This design was run with a modified .lib file in place of the original IHP SG13G2 PDK's. Gate delays, capacitances and power were changed (see the excerpt below), so these are not the results of the original IHP SG13G2. The PDK's .lef, .gds and wire RC files are unchanged.

$ cat src/rtl/pc_fetch_ctrl.sv
// pc_fetch_ctrl: owns the PC, sequences one-outstanding imem fetches and hands instructions to decode
module pc_fetch_ctrl #(
  parameter int DATA_WIDTH = 32,
  parameter logic [DATA_WIDTH-1:0] RESET_PC = '0
) (
  input  logic                  clk,
  input  logic                  rst,
  output logic                  imem_req_valid,
  input  logic                  imem_req_ready,
  output logic [DATA_WIDTH-1:0] imem_req_addr,
  input  logic                  imem_rsp_valid,
  input  logic [DATA_WIDTH-1:0] imem_rsp_data,
  input  logic                  redirect_valid,
  input  logic [DATA_WIDTH-1:0] redirect_target,
  output logic                  if_valid,
  input  logic                  if_ready,
  output logic [DATA_WIDTH-1:0] if_pc,
  output logic [DATA_WIDTH-1:0] if_instr
);
  localparam logic [1:0] IDLE = 2'd0, REQ = 2'd1, WAIT = 2'd2, HOLD = 2'd3;
  logic [1:0] state_q, state_d;
  logic [DATA_WIDTH-1:0] pc_q, pc_d, if_pc_q, if_pc_d, if_instr_q, if_instr_d, tgt;
  logic kill_q, kill_d, grace_q, grace_d, req_fire, if_fire;
  assign tgt = redirect_target & ~DATA_WIDTH'(3);
  assign imem_req_valid = state_q == REQ;
  assign imem_req_addr = pc_q;
  assign if_valid = state_q == HOLD;
  assign if_pc = if_pc_q;
  assign if_instr = if_instr_q;
  assign req_fire = imem_req_valid && imem_req_ready;
  assign if_fire = if_valid && if_ready;
  // Normal sequencing first, then a redirect overrides pc, kill and the HOLD exit
  always_comb begin
    state_d = state_q;
    pc_d = pc_q;
    kill_d = kill_q;
    if_pc_d = if_pc_q;
    if_instr_d = if_instr_q;
    grace_d = grace_q && !req_fire;
    case (state_q)
      IDLE: state_d = REQ;
      REQ: state_d = req_fire ? WAIT : REQ;
      WAIT: if (imem_rsp_valid) begin
        kill_d = 1'b0;
        state_d = (kill_q || redirect_valid) ? REQ : HOLD;
        if (!kill_q && !redirect_valid) begin
          if_pc_d = pc_q;
          if_instr_d = imem_rsp_data;
        end
      end
      HOLD: if (if_fire) begin
        pc_d = pc_q + DATA_WIDTH'(4);
        state_d = REQ;
      end
    endcase
    if (redirect_valid) begin
      pc_d = tgt;
      kill_d = (state_q == REQ) ? req_fire : (state_q == WAIT) ? !imem_rsp_valid : kill_q;
      if (state_q == HOLD) state_d = REQ;
    end
  end
  // State and PC registers; grace marks the window where a pre-reset response may still land
  always_ff @(posedge clk or negedge rst) begin
    if (!rst) begin
      state_q <= IDLE;
      pc_q <= RESET_PC;
      kill_q <= 1'b0;
      grace_q <= 1'b1;
      if_pc_q <= '0;
      if_instr_q <= '0;
    end else begin
      state_q <= state_d;
      pc_q <= pc_d;
      kill_q <= kill_d;
      grace_q <= grace_d;
      if_pc_q <= if_pc_d;
      if_instr_q <= if_instr_d;
    end
  end
  // A response is legal only in WAIT, or as a late reply to a request issued before reset
  a_rsp_in_wait: assert property (@(posedge clk) disable iff (!rst)
    imem_rsp_valid |-> (state_q == WAIT || grace_q));
endmodule

$ cat config.mk
export PLATFORM = ihp-sg13g2
export DESIGN_NAME = pc_fetch_ctrl
export DESIGN_NICKNAME = d
export VERILOG_FILES = /design/src/rtl/pc_fetch_ctrl.sv
export SDC_FILE = /design/constraint.sdc
export NUM_CORES = 1
export LEC_CHECK = 0
export BUFFER_PORTS_ARGS = -buffer_cell sg13g2_buf_2
export CAP_MARGIN = 20
export CORE_ASPECT_RATIO = 0.8
export CORE_MARGIN = 22
export CORE_UTILIZATION = 25
export CTS_CLUSTER_DIAMETER = 40
export CTS_CLUSTER_SIZE = 4
export DETAILED_ROUTE_END_ITERATION = 12
export LIB_FILES = /design/modified/sg13g2_stdcell_typ_1p20V_25C.lib
export SLEW_MARGIN = 20
export SYNTH_ARGS = -nofsm -noshare
export SYNTH_HDL_FRONTEND = slang
export SYNTH_SLANG_ARGS = --single-unit
$ cat constraint.sdc
create_clock -name clk -period 5 [get_ports clk]
set_input_delay 0.5 -clock clk [delete_from_list [all_inputs] [get_ports clk]]
set_output_delay 0.5 -clock clk [all_outputs]
set_load 0.03 [all_outputs]
$ cat ihp-sg13g2_excerpts/config.mk
# Excerpt of ihp-sg13g2/config.mk
# A value set with ?= is a default, which the design's own settings replace.
export DONT_USE_CELLS += \
sg13g2_lgcp_1 \
sg13g2_sighold \
sg13g2_slgcp_1 \
sg13g2_dfrbp_2
export MIN_ROUTING_LAYER    ?= Metal2
export MAX_ROUTING_LAYER    ?= Metal5
$ cat ihp-sg13g2_excerpts/tech.lef
# Excerpt of ihp-sg13g2/lef/sg13g2_tech.lef
LAYER Metal1
  TYPE ROUTING ;
  DIRECTION HORIZONTAL ;
  PITCH 0.42 ;
  WIDTH 0.16 ;
END Metal1
LAYER Metal2
  TYPE ROUTING ;
  DIRECTION VERTICAL ;
  PITCH 0.48 ;
  WIDTH 0.20 ;
END Metal2
LAYER Metal3
  TYPE ROUTING ;
  DIRECTION HORIZONTAL ;
  PITCH 0.42 ;
  WIDTH 0.20 ;
END Metal3
LAYER Metal4
  TYPE ROUTING ;
  DIRECTION VERTICAL ;
  PITCH 0.48 ;
  WIDTH 0.20 ;
END Metal4
LAYER Metal5
  TYPE ROUTING ;
  DIRECTION HORIZONTAL ;
  PITCH 0.42 ;
  WIDTH 0.20 ;
END Metal5
# Excerpt of ihp-sg13g2/lef/sg13g2_stdcell.lef
SITE CoreSite
  CLASS CORE ;
  SIZE 0.48 BY 3.78 ;
END CoreSite
$ cat ihp-sg13g2_excerpts/setRC.tcl
# Excerpt of ihp-sg13g2/setRC.tcl
# Resistance in kohm and capacitance in pF, per um of wire. Final timing uses extracted values instead.
set_layer_rc -layer Metal2 -resistance 2.53519E-03 -capacitance 1.69121E-04
set_layer_rc -layer Metal3 -resistance 1.54329E-03 -capacitance 1.82832E-04
set_layer_rc -layer Metal4 -resistance 6.31424E-04 -capacitance 1.66454E-04
set_layer_rc -layer Metal5 -resistance 6.84051E-04 -capacitance 8.57431E-05
set_wire_rc -signal -resistance 2.07259E-03 -capacitance 1.73072E-04
set_wire_rc -clock -resistance 2.48603E-03 -capacitance 1.44812E-04
$ cat ihp-sg13g2_excerpts/modified/cells.lib
/* Modified .lib (not the original IHP SG13G2 values) */
/* An excerpt, not the whole library; the values are the modified ones that the flow read. It holds,
   for a selection of cell families, the type with the most total area after synthesis of run 1. It
   also covers part of the worst setup path after layout of run 1. Delay tables are given for some
   arcs of that path, cut to the rows and columns near its slews and loads. Where several tables fit
   an arc's edges, the slowest sets its delay; tables that set no delay on this path are left out.
   Further tables are examples, with their first few index points only. Everything else is left out.
   */
/* /design/modified/sg13g2_stdcell_typ_1p20V_25C.lib (modified) */
library (sg13g2_stdcell_typ_1p20V_25C) {
  delay_model : table_lookup;
  capacitive_load_unit (1,pf);
  leakage_power_unit : "1pW";
  time_unit : "1ns";
  voltage_unit : "1V";
  nom_voltage : 1.2;
  power_lut_template (POWER_7x7ds1) {
    variable_1 : input_transition_time;
    variable_2 : total_output_net_capacitance;
  }
  lu_table_template (TIMING_DELAY_7x7ds1) {
    variable_1 : input_net_transition;
    variable_2 : total_output_net_capacitance;
  }
  power_lut_template (passive_POWER_7x1ds1) {
    variable_1 : input_transition_time;
  }
  cell (sg13g2_a22oi_1) {
    area : 10.8486;
    cell_leakage_power : 334.665;
    pin (Y) {
      direction : "output";
      function : "!((A1*A2)+(B1*B2))";
      timing () {
        related_pin : "A1";
        timing_sense : negative_unate;
        timing_type : combinational;
        cell_rise (TIMING_DELAY_7x7ds1) {
          index_1 ("0.0186, 0.0966");
          index_2 ("0.001, 0.0234");
          values ( \
            "0.0513715, 0.176272", \
            "0.0779266, 0.207913" \
          );
        }
      }
    }
    pin (A1) {
      direction : "input";
      capacitance : 0.00319672;
      rise_capacitance : 0.00317299;
      fall_capacitance : 0.00322045;
    }
    pin (A2) {
      direction : "input";
      capacitance : 0.00318856;
      rise_capacitance : 0.00324147;
      fall_capacitance : 0.00313566;
    }
    pin (B1) {
      direction : "input";
      capacitance : 0.00312901;
      rise_capacitance : 0.0032703;
      fall_capacitance : 0.00298772;
    }
    pin (B2) {
      direction : "input";
      capacitance : 0.00310585;
      rise_capacitance : 0.00317115;
      fall_capacitance : 0.00304056;
    }
  }
  cell (sg13g2_and4_1) {
    area : 14.5152;
    cell_leakage_power : 370.658;
    pin (X) {
      direction : "output";
      function : "(A*B*C*D)";
      timing () {
        related_pin : "A";
        timing_sense : positive_unate;
        timing_type : combinational;
        cell_rise (TIMING_DELAY_7x7ds1) {
          index_1 ("0.0186, 0.0966, 0.174");
          index_2 ("0.001, 0.0234");
          values ( \
            "0.13654, 0.23598", \
            "0.172632, 0.272896", \
            "0.20211, 0.303474" \
          );
        }
      }
    }
    pin (A) {
      direction : "input";
      capacitance : 0.00213279;
      rise_capacitance : 0.00212076;
      fall_capacitance : 0.00214483;
    }
    pin (B) {
      direction : "input";
      capacitance : 0.00224621;
      rise_capacitance : 0.00227723;
      fall_capacitance : 0.00221518;
    }
    pin (C) {
      direction : "input";
      capacitance : 0.00224207;
      rise_capacitance : 0.00228147;
      fall_capacitance : 0.00220267;
    }
    pin (D) {
      direction : "input";
      capacitance : 0.00224924;
      rise_capacitance : 0.00229713;
      fall_capacitance : 0.00220133;
    }
  }
  cell (sg13g2_buf_1) {
    area : 7.2576;
    pin (X) {
      direction : "output";
      function : "A";
      timing () {
        related_pin : "A";
        timing_sense : positive_unate;
        timing_type : combinational;
        cell_rise (TIMING_DELAY_7x7ds1) {
          index_1 ("0.0186, 0.0966, 0.174, 0.3294, 0.6408");
          index_2 ("0.0234, 0.039, 0.0648");
          values ( \
            "0.174126, 0.239925, 0.348537", \
            "0.225334, 0.291241, 0.399682", \
            "0.257876, 0.323658, 0.432281", \
            "0.306083, 0.371741, 0.479873", \
            "0.376002, 0.441097, 0.549092" \
          );
        }
      }
    }
    pin (A) {
      direction : "input";
      capacitance : 0.00291977;
      rise_capacitance : 0.00295762;
      fall_capacitance : 0.00288192;
    }
  }
  cell (sg13g2_buf_2) {
    area : 9.072;
    cell_leakage_power : 393.953;
    pin (X) {
      direction : "output";
      function : "A";
    }
    pin (A) {
      direction : "input";
      capacitance : 0.00337885;
      rise_capacitance : 0.00343527;
      fall_capacitance : 0.00332242;
    }
  }
  cell (sg13g2_dfrbpq_1) {
    area : 48.9888;
    cell_leakage_power : 1133.35;
    pin (Q) {
      direction : "output";
      function : "IQ";
      timing () {
        related_pin : "CLK";
        timing_sense : non_unate;
        timing_type : rising_edge;
        cell_rise (TIMING_DELAY_7x7ds1) {
          index_1 ("0.0186, 0.0966");
          index_2 ("0.001, 0.0234");
          values ( \
            "0.156312, 0.221556", \
            "0.193883, 0.259702" \
          );
        }
      }
    }
    pin (CLK) {
      direction : "input";
      capacitance : 0.00362828;
      rise_capacitance : 0.00388985;
      fall_capacitance : 0.00332312;
      internal_power () {
        rise_power (passive_POWER_7x1ds1) {
          index_1 ("0.0186, 0.0966, 0.174");
          values ( \
            "0.00651761, 0.00628969, 0.00630527" \
          );
        }
      }
    }
    pin (D) {
      direction : "input";
      capacitance : 0.0018597;
      rise_capacitance : 0.00184648;
      fall_capacitance : 0.00187293;
    }
    pin (RESET_B) {
      direction : "input";
      capacitance : 0.00666352;
      rise_capacitance : 0.00667653;
      fall_capacitance : 0.00665268;
    }
    ff (IQ,IQN) {
      clear : "RESET_B'";
      clocked_on : "CLK";
      next_state : "D";
    }
  }
  cell (sg13g2_inv_1) {
    area : 5.4432;
    cell_leakage_power : 95.7649;
    pin (Y) {
      direction : "output";
      function : "!(A)";
      timing () {
        related_pin : "A";
        timing_sense : negative_unate;
        timing_type : combinational;
        cell_rise (TIMING_DELAY_7x7ds1) {
          index_1 ("0.0186, 0.0966, 0.174");
          index_2 ("0.001, 0.0234");
          values ( \
            "0.0207703, 0.0857459", \
            "0.0402317, 0.128653", \
            "0.0499539, 0.16264" \
          );
        }
      }
    }
    pin (A) {
      direction : "input";
      capacitance : 0.00306817;
      rise_capacitance : 0.00312354;
      fall_capacitance : 0.00301281;
    }
  }
  cell (sg13g2_mux2_1) {
    area : 18.144;
    cell_leakage_power : 305.46;
    pin (X) {
      direction : "output";
      function : "(!S*A0)+(S*A1)";
      timing () {
        related_pin : "S";
        timing_sense : negative_unate;
        timing_type : combinational;
        when : "(A0 * !A1)";
        cell_fall (TIMING_DELAY_7x7ds1) {
          index_1 ("0.3294, 0.6408, 1.263");
          index_2 ("0.001, 0.0234");
          values ( \
            "0.232733, 0.301354", \
            "0.279154, 0.347799", \
            "0.343448, 0.412839" \
          );
        }
      }
      internal_power () {
        related_pin : "S";
        rise_power (POWER_7x7ds1) {
          index_1 ("0.0186, 0.0966, 0.174");
          index_2 ("0.001, 0.0234");
          values ( \
            "0.00571837, 0.00595814", \
            "0.00566082, 0.00588844", \
            "0.00564116, 0.00582418" \
          );
        }
      }
    }
    pin (A0) {
      direction : "input";
      capacitance : 0.00272494;
      rise_capacitance : 0.00276655;
      fall_capacitance : 0.00268332;
    }
    pin (A1) {
      direction : "input";
      capacitance : 0.00282692;
      rise_capacitance : 0.00286836;
      fall_capacitance : 0.00278547;
    }
    pin (S) {
      direction : "input";
      capacitance : 0.0049493;
      rise_capacitance : 0.00499466;
      fall_capacitance : 0.00490395;
    }
  }
  cell (sg13g2_nand2_1) {
    area : 7.2576;
    pin (Y) {
      direction : "output";
      function : "!(A*B)";
      timing () {
        related_pin : "A";
        timing_sense : negative_unate;
        timing_type : combinational;
        cell_fall (TIMING_DELAY_7x7ds1) {
          index_1 ("0.0966, 0.174, 0.3294");
          index_2 ("0.001, 0.0234, 0.039");
          values ( \
            "0.0868072, 0.271582, 0.37749", \
            "0.107867, 0.329965, 0.443112", \
            "0.136668, 0.421734, 0.554471" \
          );
        }
      }
    }
    pin (A) {
      direction : "input";
      capacitance : 0.00334768;
      rise_capacitance : 0.00339606;
      fall_capacitance : 0.0032993;
    }
    pin (B) {
      direction : "input";
      capacitance : 0.00345462;
      rise_capacitance : 0.00359139;
      fall_capacitance : 0.00331783;
    }
  }
  cell (sg13g2_nand3_1) {
    area : 9.072;
    cell_leakage_power : 190.063;
    pin (Y) {
      direction : "output";
      function : "!(A*B*C)";
    }
    pin (A) {
      direction : "input";
      capacitance : 0.00334053;
      rise_capacitance : 0.00338226;
      fall_capacitance : 0.00329881;
    }
    pin (B) {
      direction : "input";
      capacitance : 0.00349101;
      rise_capacitance : 0.0036133;
      fall_capacitance : 0.00336872;
    }
    pin (C) {
      direction : "input";
      capacitance : 0.00345584;
      rise_capacitance : 0.00359629;
      fall_capacitance : 0.00331538;
    }
  }
  cell (sg13g2_nor2b_1) {
    area : 9.072;
    cell_leakage_power : 312.619;
    pin (Y) {
      direction : "output";
      function : "!(A+!B_N)";
    }
    pin (A) {
      direction : "input";
      capacitance : 0.00330353;
      rise_capacitance : 0.00338704;
      fall_capacitance : 0.00322003;
    }
    pin (B_N) {
      direction : "input";
      capacitance : 0.0025605;
      rise_capacitance : 0.00259463;
      fall_capacitance : 0.00252639;
    }
  }
  cell (sg13g2_nor4_1) {
    area : 10.8864;
    pin (Y) {
      direction : "output";
      function : "!(A+B+C+D)";
      timing () {
        related_pin : "D";
        timing_sense : negative_unate;
        timing_type : combinational;
        cell_rise (TIMING_DELAY_7x7ds1) {
          index_1 ("0.0966, 0.174");
          index_2 ("0.001, 0.0234, 0.039, 0.0648");
          values ( \
            "0.0928682, 0.355175, 0.533912, 0.828772", \
            "0.111295, 0.381464, 0.56005, 0.854932" \
          );
        }
      }
    }
    pin (A) {
      direction : "input";
      capacitance : 0.00337503;
      rise_capacitance : 0.00333621;
      fall_capacitance : 0.00341383;
    }
    pin (B) {
      direction : "input";
      capacitance : 0.00339339;
      rise_capacitance : 0.00338307;
      fall_capacitance : 0.0034037;
    }
    pin (C) {
      direction : "input";
      capacitance : 0.00335873;
      rise_capacitance : 0.00337437;
      fall_capacitance : 0.00334308;
    }
    pin (D) {
      direction : "input";
      capacitance : 0.00320083;
      rise_capacitance : 0.00330464;
      fall_capacitance : 0.00309702;
    }
  }
  cell (sg13g2_o21ai_1) {
    area : 9.072;
    cell_leakage_power : 150.702;
    pin (Y) {
      direction : "output";
      function : "!((A1+A2)*B1)";
      timing () {
        related_pin : "A1";
        timing_sense : negative_unate;
        timing_type : combinational;
        cell_rise (TIMING_DELAY_7x7ds1) {
          index_1 ("0.0186, 0.0966, 0.174");
          index_2 ("0.001, 0.0234, 0.039");
          values ( \
            "0.0621626, 0.207973, 0.307815", \
            "0.0886739, 0.23811, 0.338215", \
            "0.105912, 0.263901, 0.364373" \
          );
        }
      }
      internal_power () {
        related_pin : "B1";
        rise_power (POWER_7x7ds1) {
          index_1 ("0.0186, 0.0966, 0.174");
          index_2 ("0.001, 0.0234, 0.039");
          values ( \
            "0.0012083, 0.00157471, 0.00156927", \
            "0.00109887, 0.00140631, 0.00143412", \
            "0.00120466, 0.00130311, 0.00140039" \
          );
        }
      }
    }
    pin (A1) {
      direction : "input";
      capacitance : 0.00306811;
      rise_capacitance : 0.0031524;
      fall_capacitance : 0.00298382;
    }
    pin (A2) {
      direction : "input";
      capacitance : 0.00303995;
      rise_capacitance : 0.00321006;
      fall_capacitance : 0.00286983;
    }
    pin (B1) {
      direction : "input";
      capacitance : 0.00292076;
      rise_capacitance : 0.00300265;
      fall_capacitance : 0.00283887;
    }
  }
  cell (sg13g2_or4_1) {
    area : 14.5152;
    cell_leakage_power : 219.673;
    pin (X) {
      direction : "output";
      function : "(A+B+C+D)";
      timing () {
        related_pin : "A";
        timing_sense : positive_unate;
        timing_type : combinational;
        cell_rise (TIMING_DELAY_7x7ds1) {
          index_1 ("0.0186, 0.0966");
          index_2 ("0.001, 0.0234");
          values ( \
            "0.072954, 0.148166", \
            "0.11948, 0.194527" \
          );
        }
      }
    }
    pin (A) {
      direction : "input";
      capacitance : 0.00279488;
      rise_capacitance : 0.0028091;
      fall_capacitance : 0.00278065;
    }
    pin (B) {
      direction : "input";
      capacitance : 0.00269692;
      rise_capacitance : 0.00273483;
      fall_capacitance : 0.00265902;
    }
    pin (C) {
      direction : "input";
      capacitance : 0.00266154;
      rise_capacitance : 0.0027166;
      fall_capacitance : 0.00260649;
    }
    pin (D) {
      direction : "input";
      capacitance : 0.00257287;
      rise_capacitance : 0.0026855;
      fall_capacitance : 0.00246025;
    }
  }
  cell (sg13g2_tielo) {
    area : 7.2576;
    cell_leakage_power : 72.31;
    pin (L_LO) {
      direction : "output";
      function : "0";
    }
  }
  cell (sg13g2_xnor2_1) {
    area : 14.5152;
    cell_leakage_power : 461.598;
    pin (Y) {
      direction : "output";
      function : "!(A^B)";
      timing () {
        related_pin : "A";
        timing_sense : non_unate;
        timing_type : combinational;
        cell_rise (TIMING_DELAY_7x7ds1) {
          index_1 ("0.0186, 0.0966, 0.174");
          index_2 ("0.001, 0.0234");
          values ( \
            "0.0489565, 0.167773", \
            "0.073744, 0.196725", \
            "0.0891425, 0.22173" \
          );
        }
      }
    }
    pin (A) {
      direction : "input";
      capacitance : 0.00697102;
      rise_capacitance : 0.00701218;
      fall_capacitance : 0.00692986;
    }
    pin (B) {
      direction : "input";
      capacitance : 0.0063095;
      rise_capacitance : 0.00633592;
      fall_capacitance : 0.00628309;
    }
  }
}
# results with the modified .lib
* Word level (Yosys, flattened, before mapping)
Cells that the tools add are included.
Operators by class: add/subtract/negate cells 1, eq/ne operators 3, mux-type cells 15, reductions and logical operators 16
Operators by type and width (count):
- 2-to-1 mux 32 bit | 3
- adder 32 x 3 -> 32 bit (second input constant) | 1
- 2-to-1 mux 2 bit | 6
- nonzero test 2 bit | 5
- one-hot mux 2 bit (4 select lines) | 1
- AND reduction 3 bit | 2
- 2-to-1 mux 1 bit | 5
- equality test 2 bit (second input constant) | 2
- logical AND 1 bit | 3
- logical NOT 1 bit | 3
- equality test 2 x 1 -> 1 bit (second input constant) | 1
- logical NOT 2 bit | 1
- AND reduction 2 bit | 1
- logical OR 1 bit | 1
Storage, ports and cells: register bits 99, bits of input ports 70, output and inout port bits 98, logic and storage cells 40

* Depth between registers and ports, before layout
Gate-level depths: netlist of run 1.
depth after elaboration 6, mapped depth 8, mapped depth without buffers 4

* Least setup slack after synthesis of run 1
Ideal clock, no wire load.
kind in2reg, start input port if_ready, end register pc_q[21] (netlist: imem_req_addr[21]), library setup time 0.129 ns, arrival 1.652 ns, data required time 4.871 ns, path slack 3.218 ns, stages 7, path buffers 3, cell sequence nand4_1 buf_4 or4_1 buf_4 buf_8 or4_1 nand3_1
On the way: cells in the longest elaborated chain, start to end 3
Ends and longest elaborated chain:
- start: declaration | RTL line 16 | input logic if_ready,
- logical AND 1 bit | RTL line 31 | assign if_fire = if_valid && if_ready;
- nonzero test 2 bit (no source line)
- AND reduction 2 bit (no source line)
- end signal: assignment | RTL line 73 | pc_q <= pc_d;
- end: declaration | RTL line 22 | logic [DATA_WIDTH-1:0] pc_q, pc_d, if_pc_q, if_pc_d, if_instr_q, if_instr_d, tgt;
No other way between the ends. A chain may end at the register's enable or synchronous reset.

* Worst setup path after layout of run 1
start register state_q[1], end register if_pc_q[29] (netlist: if_pc[29])
On the way: cells in the longest elaborated chain, start to end 2
Ends and longest elaborated chain:
- start: declaration | RTL line 21 | logic [1:0] state_q, state_d;
- start signal: assignment | RTL line 72 | state_q <= state_d;
- equality test 2 bit | RTL line 40 | case (state_q)
- AND reduction 3 bit (no source line)
- end signal: assignment | RTL line 76 | if_pc_q <= if_pc_d;
- end: declaration | RTL line 22
No other way between the ends.

* The excerpt's cells in the synthesized netlist of run 1
Cells by type:
- dfrbpq_1 | count 95, area of all instances 4653.9 sq um
- mux2_1 | count 62, area of all instances 1124.9 sq um
- o21ai_1 | count 32, area of all instances 290.3 sq um
- nand3_1 | count 29, area of all instances 263.1 sq um
- nand2_1 | count 32, area of all instances 232.2 sq um
- or4_1 | count 10, area of all instances 145.2 sq um
- buf_2 | count 13, area of all instances 117.9 sq um
- nor2b_1 | count 13, area of all instances 117.9 sq um
- buf_1 | count 16, area of all instances 116.1 sq um
- xnor2_1 | count 7, area of all instances 101.6 sq um
- a22oi_1 | count 9, area of all instances 97.6 sq um
- nor4_1 | count 5, area of all instances 54.4 sq um
- inv_1 | count 9, area of all instances 49.0 sq um
- and4_1 | count 3, area of all instances 43.5 sq um
- tielo | count 1, area of all instances 7.3 sq um
- types not in the excerpt (18) | count 80, area of all instances 881.8 sq um
- all cells | count 416, area of all instances 8296.9 sq um

* Cell delays on the worst setup path of the routed design of run 1
Loads are pin plus wire capacitance. Wire resistance can move a delay away from a plain table lookup.
Launch: kind reg2reg, clock arrival at the launching flip-flop 0.5542 ns
Arc by arc:
- dfrbpq_1 | timing arc CLK->Q, edge in and out rise->rise, wire delay to the input 0.0000 ns, input slew 0.0566 ns, load 0.0083 pF, arc delay 0.1960 ns, arrival at the output 0.7502 ns
- buf_1 | timing arc A->X, edge in and out rise->rise, wire delay to the input 0.0000 ns, input slew 0.0437 ns, load 0.0356 pF, arc delay 0.2416 ns, arrival at the output 0.9918 ns
- nand2_1 | timing arc A->Y, edge in and out rise->fall, wire delay to the input 0.0006 ns, input slew 0.2268 ns, load 0.0048 pF, arc delay 0.1592 ns, arrival at the output 1.1515 ns
- nor4_1 | timing arc D->Y, edge in and out fall->rise, wire delay to the input 0.0001 ns, input slew 0.1179 ns, load 0.0257 pF, arc delay 0.3885 ns, arrival at the output 1.5401 ns
- buf_1 | timing arc A->X, edge in and out rise->rise, wire delay to the input 0.0002 ns, input slew 0.4552 ns, load 0.0427 pF, arc delay 0.4148 ns, arrival at the output 1.9551 ns
- buf_1 | timing arc A->X, edge in and out rise->rise, wire delay to the input 0.0008 ns, input slew 0.2727 ns, load 0.0442 pF, arc delay 0.3752 ns, arrival at the output 2.3312 ns
- buf_1 | timing arc A->X, edge in and out rise->rise, wire delay to the input 0.0017 ns, input slew 0.2806 ns, load 0.0534 pF, arc delay 0.4160 ns, arrival at the output 2.7489 ns
- mux2_1 | timing arc S->X, edge in and out rise->fall, wire delay to the input 0.0016 ns, input slew 0.3358 ns, load 0.0026 pF, arc delay 0.2387 ns, arrival at the output 2.9891 ns
At the end point: arrival 2.9891 ns, data required time 5.4257 ns, path slack 2.4366 ns

# results with the modified .lib
==> metrics.md, run 1 <==
| Metric | Value |
|---|---|
| Status | `finished, violations left` |
| Failing checks | `max-fanout violations` |
| Period Utilization, post-route | `51.3%` |
| Final setup viols | `0` |
| Max-slew headroom | `between 60% and 70%` |
| Post-synthesis cell count | `416` |
| Yosys cell types | `33` |
| Startpoint types | `flop` |
| Sequential Power Share | `between 40 and 50%` |
| Final core utilization | `approximately a third` |
| N_taps | `0` |
| Synth Flop Type | `dfrbpq_1` |
| Post-synth top area cell | `dfrbpq_1` |
| Wire per inst | `33.8 µm` |
| RSZ-0062 raised after global routing | `false` |
| Global-route wire length before repair | `30100 µm` |
| Max-Cap Viols | `0` |
| Clock Path Buffers | `2` |
| Pin count of the biggest net entering global routing | `17` |
| Clk_skew | `between 0.02 and 0.025 ns` |
| Detail Placement HPWL | `16400 µm` |
| Clk slew on worst S/H paths | `0.06 ns` |
| Root buffer cell | `buf_8` |
| Die area | `51300 µm²` |
| Vias in the first global route | `a little under 4000` |
| Arrival time worst endpoint | `2.99 ns` |
| WHS | `0.157 ns` |
| Fin. max-slew vios | `0` |
| WL final | `roughly 20000 µm` |
| Xor and xnor area share after synthesis | `~1.9%` |
| Logic pwr share | `between 20% and 30%` |
| Avg Inst Size Synth | `19.9 µm²` |
| Fmax | `0.390 GHz` |
| Critical Setup Path Class | `reg -> reg` |
| Cell Rows | `42` |
| Design Area, Final | `between 10000 and 15000 µm²` |
| Setup TNS | `0 ns` |
| Post-synthesis mux area share | `13.6%` |
| Tot Pwr | `0.00210 W` |
| Placeable core area | `between 30000 and 40000 µm²` |
| Netlist Area Pre-Place | `8300 µm²` |
| Sw frac | `38.6%` |
| Crit path max fanout | `8` |
| # port buffers | `161` |
| Share of cells above drive strength 1 | `about 30%` |
| Synth area leaders | `dfrbpq_1, mux2_1, o21ai_1` |
| #FFs+latches synth | `95` |
| Area after DPL | `about 9700 µm²` |
| Routed vias | `3630` |
| CP endpoint kind | `flop` |
| Fill cells | `approximately 2100` |
| GRT Overall Usage | `5.40%` |
| Count leader, synth | `dfrbpq_1` |
| Register area share after synthesis | `approximately 56%` |
| Initial drt markers | `121` |
| Post-CTS sizing | `0` |
| Htree depth | `4` |
| Syn. warnings | `1` |
| NetSw | `0.000810 W` |
| Multi-input gate area | `3230 µm²` |
| Internal | `roughly 0.0013 W` |
| Compound-cell area share of the yosys netlist | `5.55%` |
| CTS sink cnt | `95` |
| Min cycle time layout | `2.56 ns` |
| Hold crit path type | `in -> reg` |
| Die width | `248 µm` |
| Register area | `between 4000 and 5000 µm²` |
| Cts hold-fix bufs | `0` |
| I/O Pins | `168` |
| Final hold vios | `0` |
| Layout area overhead | `26.5%` |
| Antenna Nets Post-Route | `0` |
| DRT Pass-1 Iters | `6` |
| Post-CTS Repair Setup Buffers | `0` |
| Pwr dens | `about 200 nW/µm²` |
| Synth cell count leaders | `dfrbpq_1, mux2_1, nand2_1, o21ai_1, nand3_1` |
| Pleak | `1900 nW` |
| CTS tree | `built` |
| Worst Path Required | `approximately 5.4 ns` |
| Number of remaining DRC errors | `0` |
| Clock power share | `27.9%` |
| Final RePlAce weighted congestion | `0.596` |
| Initial antenna violation count | `0` |
| Peak VDD IR | `between 1.5 and 2 mV` |
| Number of CTS-inserted buffers | `17` |
| Simple-Gate Fraction of Synth Area | `roughly 18%` |
| Slew @ Worst Pin | `0.789 ns` |
| GRT overflow | `0` |
| Vias per inst | `5.98` |
| Initial Util | `between 20% and 30%` |
| Clk Latency, worst-skew pair | `around 0.56 ns` |
| Final #Nets | `just under 700` |
| Diodes inserted | `0` |
| Chip Height | `207 µm` |
| Main combinational cell family by area after synthesis | `simple AND/OR/NAND/NOR gates` |
| Max-fanout violation count | `1` |
| Synth top area share | `56.1%` |
-- critical path, stage by stage, from the launching register on --
cell and delay, ns:
dfrbpq_1 0.20, buf_1 0.24, nand2_1 0.16, nor4_1 0.39
buf_1 0.41, buf_1 0.38, buf_1 0.42, mux2_1 0.24
-- layer usage --
layer / share of wire, % / GRT usage [%] / vias to the layer above / wire length (µm)
Metal5: 0 / 0 / - / 0
Metal4: 0.40 / 0 / 0 / 83
Metal3: 52 / 10.1 / 24 / 10600
Metal2: 48 / 11.6 / 1663 / 9820
Metal1: - / - / 1943 / -
-- kinds of logic (layout without fill, tap and decap cells) --
family	Yosys count	in the layout
compound gates	48	48
other cells	1	4
buf+inv	44	232
mux	62	62
simple gates	155	155
xor+xnor	11	11
flops	95	95
-- final timing paths --
kind,start,end,slack (ns),depth (start not counted)
worst min-delay path,imem_req_ready,state_q[0],0.16,2
worst max register to register,state_q[1],if_pc[29],2.44,7
min in group asynchronous,rst,imem_req_addr[12],0.30,1
worst max-delay path,state_q[1],if_pc[29],2.44,7
max in group asynchronous,rst,if_instr[14],3.35,4
worst min register to register,if_instr[13],if_instr[13],0.33,1
-- power groups by stage --
| stage | logic, W | registers [W] | clock network [W] |
|---|---|---|---|
| finish | 0.000604 | 0.000910 | 0.000585 |
| global route | 0.000655 | 0.000936 | 0.000627 |
| global placement | 0.000613 | 0.000920 | 0 |
| floorplan | 0.000173 | 0.00112 | 0 |
| CTS | 0.000618 | 0.000914 | 0.000598 |
| detailed placement | 0.000616 | 0.000922 | 0 |
-- registers in the layout (all words and copies together), names as in the netlist --
| signal | cells |
|---|---|
| if_instr | 32 |
| if_pc | 30 |
| imem_req_addr | 30 |
| state_q | 2 |
| kill_q | 1 |
-- final cells by class --
class                   instances  share of cell area (%)
clock buffers                  18                    7.22
inverters                       9                   0.467
repair buffers                205                    17.0
multi-input cells             276                    30.8
flip-flops and latches         95                    44.3
tie cells                       4                   0.276
-- cell usage in the layout, fill, tap and decap left out, types with 3 or more instances in the layout --
cell type    n
o21ai_1     32
nor2b_1     13
xnor2_1      7
a21oi_1      5
xor2_1       4
mux2_1      62
nor3_1      13
nand2_1     32
nand3_1     29
and2_1       3
nand2b_1     5
a22oi_1      9
nor2_1      12
buf_16      16
or4_1       10
inv_1        9
tielo        4
nor4_1       5
buf_2      162
dfrbpq_1    95
nand4_1     21
and4_1       3
buf_1       44
-- through the flow --
stage / worst slack (ns) / std cells
detailed placement: 2.09 / 589
CTS: 2.40 / 607
finish: 2.44 / 607
global placement: 2.13 / 589
floorplan: 3.22 / 419
global route: 2.13 / 607
(Power assumes the default switching activity.)
==> inputs of run 2 (changes only) <==
==> constraint.sdc (replaced) <==
create_clock -name clk -period 2.7 [get_ports clk]
set_input_delay 0.27 -clock clk [delete_from_list [all_inputs] [get_ports clk]]
set_output_delay 0.27 -clock clk [all_outputs]
set_load 0.03 [all_outputs]
# results with the modified .lib
==> run 2 against run 1 <==
The run still ends with max-fanout violations unresolved. Via count grew 6.9%. Global-route usage rose by 0.36 points. Flip-flop and latch count unchanged. Largest power group unchanged.
==> metrics.md, run 2 (same netlist as run 1, synthesis figures left out) <==
| Metric | Value |
|---|---|
| Startpoint types | `flop` |
| Clk_skew | `0.0172 ns` |
| Vias in the first global route | `4169` |
| Initial drt markers | `116` |
| Die width | `248 µm` |
| Htree depth | `4` |
| Worst R2R Start | `state_q[1]` |
| Pleak | `1890 nW` |
| GRT overflow | `0` |
| Final hold vios | `0` |
| Max-fanout violation count | `1` |
| # port buffers | `161` |
| Peak VDD IR | `2.64 mV` |
| Diodes inserted | `0` |
| Clk Latency, worst-skew pair | `0.56 ns` |
| Hold EP | `imem_req_addr[22]` |
| Max-Cap Viols | `0` |
| Area after DPL | `9820 µm²` |
| Global-route wire length before repair | `32300 µm` |
| Max-slew headroom | `~76%` |
| CP endpoint kind | `flop` |
| Min cycle time layout | `about 2.5 ns` |
| RSZ-0062 raised after global routing | `false` |
| Vias per inst | `5.81` |
| Leading cell type in the layout, fill and taps excluded | `buf_2` |
| Most frequent cells in the layout | `buf_2, dfrbpq_1, mux2_1` |
| Post-CTS Repair Setup Buffers | `0` |
| Antenna Nets Post-Route | `0` |
| Clk slew on worst S/H paths | `0.06 ns` |
| Failing checks | `max-fanout violations` |
| Worst Path Required | `3.14 ns` |
| Number of remaining DRC errors | `0` |
| Slew @ Worst Pin | `0.613 ns` |
| Clock Path Buffers | `2` |
| WL final | `22100 µm` |
| R2R cell count | `8` |
| Number of cells on the worst hold path | `3` |
| Detail Placement HPWL | `16700 µm` |
| N_taps | `0` |
| HP Start | `redirect_target[22]` |
| Cell Rows | `42` |
| Fin. max-slew vios | `0` |
| Cells after DPL | `596` |
| Chip Height | `207 µm` |
| Crit path max fanout | `8` |
| Design Area, Final | `11500 µm²` |
| WHS | `around 0.027 ns` |
| Critical Setup Path Class | `reg -> reg` |
| Final setup viols | `0` |
| Share of cells above drive strength 1 | `28.3%` |
| Initial antenna violation count | `0` |
| Die area | `51300 µm²` |
| Period Utilization, post-route | `91.1%` |
| Fill cells | `2008` |
| Layout area overhead | `38.1%` |
| Fmax | `approximately 0.41 GHz` |
| Setup TNS | `0 ns` |
| DRT Pass-1 Iters | `4` |
| CTS sink cnt | `95` |
| Pwr dens | `around 340 nW/µm²` |
| Hold crit path type | `in -> reg` |
| Pin count of the biggest net entering global routing | `17` |
| R2r setup slk | `0.24 ns` |
| Initial Util | `25.7%` |
| Routed vias | `3881` |
| GRT Overall Usage | `5.77%` |
| Final RePlAce weighted congestion | `0.596` |
| Number of CTS-inserted buffers | `17` |
| I/O Pins | `168` |
| Post-route insts no fill | `668` |
| Final #Nets | `around 740` |
| Arrival time worst endpoint | `2.90 ns` |
| Max reg flops | `32` |
| Status | `finished, violations left` |
| Wire per inst | `~33 µm` |
| Placeable core area | `32300 µm²` |
| CTS tree | `built` |
| Root buffer cell | `buf_8` |
| FF-to-FF End | `if_instr[8]` |
-- run 2: stage by stage --
stage               total power [W]  setup WS, ns  util, %
floorplan                   0.00239          1.06        -
CTS                         0.00399         0.145     35.4
detailed placement          0.00285         0.138     30.4
global placement            0.00284         0.616     30.3
finish                      0.00395         0.239     35.5
global route                0.00418        0.0295     35.5
-- run 2: routing by layer --
| metal | routed length [µm] | vias up | GRT usage (%) | part of all wire, % |
|---|---|---|---|---|
| Metal5 | 0 | - | 0 | 0 |
| Metal1 | - | 2062 | - | - |
| Metal2 | 11300 | 1776 | 13.4 | 51 |
| Metal4 | 160 | 0 | 0 | 0.72 |
| Metal3 | 10700 | 43 | 10.1 | 48 |
-- run 2: area by class of cell --
cell class	count	area, µm²	share of cell area (%)
clock buffers	18	758	6.62
repair buffers	266	2740	23.9
multi-input cells	276	3230	28.2
inverters	9	49.0	0.427
tie cells	4	29.0	0.253
flip-flops and latches	95	4650	40.6
-- run 2: worst max-delay path, stage by stage (launching register included) --
cell      delay, ns
dfrbpq_1       0.22
buf_1          0.22
nand2_1        0.13
nor4_1         0.26
buf_1          0.34
buf_2          0.23
buf_1          0.35
buf_2          0.37
mux2_1         0.23
-- run 2: how the worst max path moves through the flow --
stage                          start  slack [ns]  cells after the start           endpoint
floorplan           imem_req_addr[2]        1.06                      7  imem_req_addr[21]
global placement          state_q[1]        0.62                      7       if_instr[21]
detailed placement        state_q[1]        0.14                      8       if_instr[26]
CTS                       state_q[1]        0.15                      8       if_instr[26]
global route              state_q[1]        0.03                      8        if_instr[8]
finish                    state_q[1]        0.24                      8        if_instr[8]
-- run 2: power by group --
group          internal, W  total [W]  switching, W
combinational     0.000367    0.00117      0.000801
sequential         0.00149    0.00170      0.000212
clock             0.000557    0.00108      0.000525
-- run 2: repair_timing --
action                                  CTS  global route
endpoints found under the hold margin    53             2
gates resized for setup                   0             1
endpoints found under the setup margin    0             8
hold buffers                             52             2
==> inputs of run 3 (changes only) <==
--- a/config.mk
+++ b/config.mk
@@ -10,6 +10,7 @@
 export CORE_ASPECT_RATIO = 0.8
 export CORE_MARGIN = 22
 export CORE_UTILIZATION = 25
+export CTS_BUF_LIST = sg13g2_buf_16
 export CTS_CLUSTER_DIAMETER = 40
 export CTS_CLUSTER_SIZE = 4
 export DETAILED_ROUTE_END_ITERATION = 12
# results with the modified .lib
==> run 3 against run 2 <==
The flow still finishes with violations (max-fanout violations). Clock power about the same. Register-to-register slack about the same. Count of clock-buffer cells in the layout down 1. Wire length down 5.6%. Critical endpoint is now if_instr[10]. Non-clock buffer count down 54. Sequential share of layout area up 3.3 points. Via count down 6.8%. Sequential power about the same. Clock skew up 0.0021 ns. Largest power group unchanged. Core utilization down 2.7 points. Total power down 1.4%.
==> metrics.md, run 3 (same netlist as run 1, synthesis figures left out) <==
| Metric | Value |
|---|---|
| Most frequent cells in the layout | `buf_2, dfrbpq_1, mux2_1` |
| Critical Setup Path Class | `reg -> reg` |
| Crit path max fanout | `8` |
| Setup TNS | `0 ns` |
| Initial drt markers | `88` |
| RSZ-0062 raised after global routing | `false` |
| Die area | `slightly above 50000 µm²` |
| Vias in the first global route | `3918` |
| Routed vias | `3616` |
| Max incr delay on CP | `0.37 ns` |
| Final #Nets | `around 690` |
| Post-CTS Repair Setup Buffers | `0` |
| R2R cell count | `8` |
| Diodes inserted | `0` |
| Post-CTS sizing | `0` |
| Fin. max-slew vios | `0` |
| I/O Pins | `168` |
| Cell Rows | `42` |
| Placeable core area | `32300 µm²` |
| Htree depth | `4` |
| Max-slew headroom | `75.5%` |
| Vias per inst | `between 5 and 6` |
| Cts hold-fix bufs | `0` |
| Root buffer cell | `buf_16` |
| Buffers & Inverters on Critical Path | `5` |
| N_taps | `0` |
| Slowest cell on crit path | `buf_2` |
| Final core utilization | `approximately a third` |
| Wire per inst | `between 30 and 40 µm` |
| Metal3 WL | `10400 µm` |
| WL final | `around 21000 µm` |
| Chip Height | `207 µm` |
| Number of CTS-inserted buffers | `17` |
| Post-route insts no fill | `614` |
| Wire length on Metal4 | `~160 µm` |
| Arrival time worst endpoint | `2.72 ns` |
| Max-Cap Viols | `0` |
| Die width | `248 µm` |
| Max reg flops | `32` |
| WP depth | `8` |
| CTS sink cnt | `95` |
| Number of remaining DRC errors | `0` |
| Pwr dens | `368 nW/µm²` |
| CTS tree | `built` |
| Most used cell, CP | `buf_1` |
| WHS | `~0.083 ns` |
| Layout area overhead | `27.7%` |
| Slew @ Worst Pin | `0.614 ns` |
| Startpoint types | `flop` |
| Cells after DPL | `596` |
| Share of cells above drive strength 1 | `30.6%` |
| Top Family by Delay on Critical Path | `buffers and inverters` |
| Worst Path Required | `slightly below 3 ns` |
| DRT Pass-1 Iters | `4` |
| Clock Path Buffers | `2` |
| Min cycle time layout | `2.45 ns` |
| Failing checks | `max-fanout violations` |
| Max-fanout violation count | `1` |
| Initial Util | `25.7%` |
| Detail Placement HPWL | `between 15000 and 20000 µm` |
| Hold crit path type | `in -> reg` |
| Pleak | `1910 nW` |
| Fmax | `0.409 GHz` |
| Final hold vios | `0` |
| Number of cells on the worst hold path | `2` |
| Clk_skew | `0.0194 ns` |
| Clk Latency, worst-skew pair | `0.40 ns` |
| Antenna Nets Post-Route | `0` |
| GRT overflow | `0` |
| GRT Overall Usage | `roughly 5.4%` |
| Cell Chain, Critical Path | `buf_1, nand2_1, nor4_1, buf_1, buf_2, buf_1, buf_2, mux2_1` |
| Peak VDD IR | `4.32 mV` |
| # port buffers | `161` |
| Status | `finished, violations left` |
| R2r setup slk | `0.25 ns` |
| Initial antenna violation count | `0` |
| Metal2 Wirelength | `just over 10000 µm` |
| Final setup viols | `0` |
| Final RePlAce weighted congestion | `0.596` |
| Leading cell type in the layout, fill and taps excluded | `buf_2` |
| Clk slew on worst S/H paths | `0.04 ns` |
| CP endpoint kind | `flop` |
| Period Utilization, post-route | `90.6%` |
| Global-route wire length before repair | `approximately 30000 µm` |
| Pin count of the biggest net entering global routing | `17` |
==> run 3: layout make-up <==
type	count	area, µm²
clock buffer	17	771
clock inverter	1	5.44
sequential	95	4650
fill	2075	21700
tie	4	29.0
inverter	9	49.0
multi-input combinational	276	3230
timing repair buffer	212	1860
==> run 3: worst paths after layout <==
kind / to / startpoint
setup / recovery: if_instr[10] / state_q[1]
setup reg to reg: if_instr[10] / state_q[1]
hold reg to reg: if_instr[27] / if_instr[27]
hold / removal: state_q[0] / imem_req_ready
max in group asynchronous: if_instr[20] / rst
min in group asynchronous: imem_req_addr[26] / rst
==> run 3: worst register-to-register path: stages, from the launching register on <==
cell and delay (ns):
dfrbpq_1 0.22, buf_1 0.22, nand2_1 0.13, nor4_1 0.26
buf_1 0.34, buf_2 0.23, buf_1 0.34, buf_2 0.37
mux2_1 0.22
==> run 3: routing by layer <==
| layer | vias up | track usage [%] | part of all wire, % |
|---|---|---|---|
| Metal5 | - | 0 | 0 |
| Metal4 | 0 | 0 | 0.77 |
| Metal3 | 40 | 9.76 | 50 |
| Metal2 | 1622 | 12.2 | 49 |
| Metal1 | 1954 | - | - |
==> run 3: report_power, final <==
part	total (W)	switching, W	internal, W
Combinational	0.00112	0.000782	0.000342
Sequential	0.00170	0.000205	0.00149
Clock	0.00108	0.000524	0.000551
==> run 3: through the flow <==
stage / power, W / cell area, µm² / setup slack (ns)
after floorplan: 0.00239 / 8320 / 1.06
after global placement: 0.00284 / 9800 / 0.616
after detailed placement: 0.00285 / 9820 / 0.138
after CTS: 0.00395 / 10600 / 0.148
after global routing: 0.00412 / 10600 / 0.0351
final: 0.00390 / 10600 / 0.252
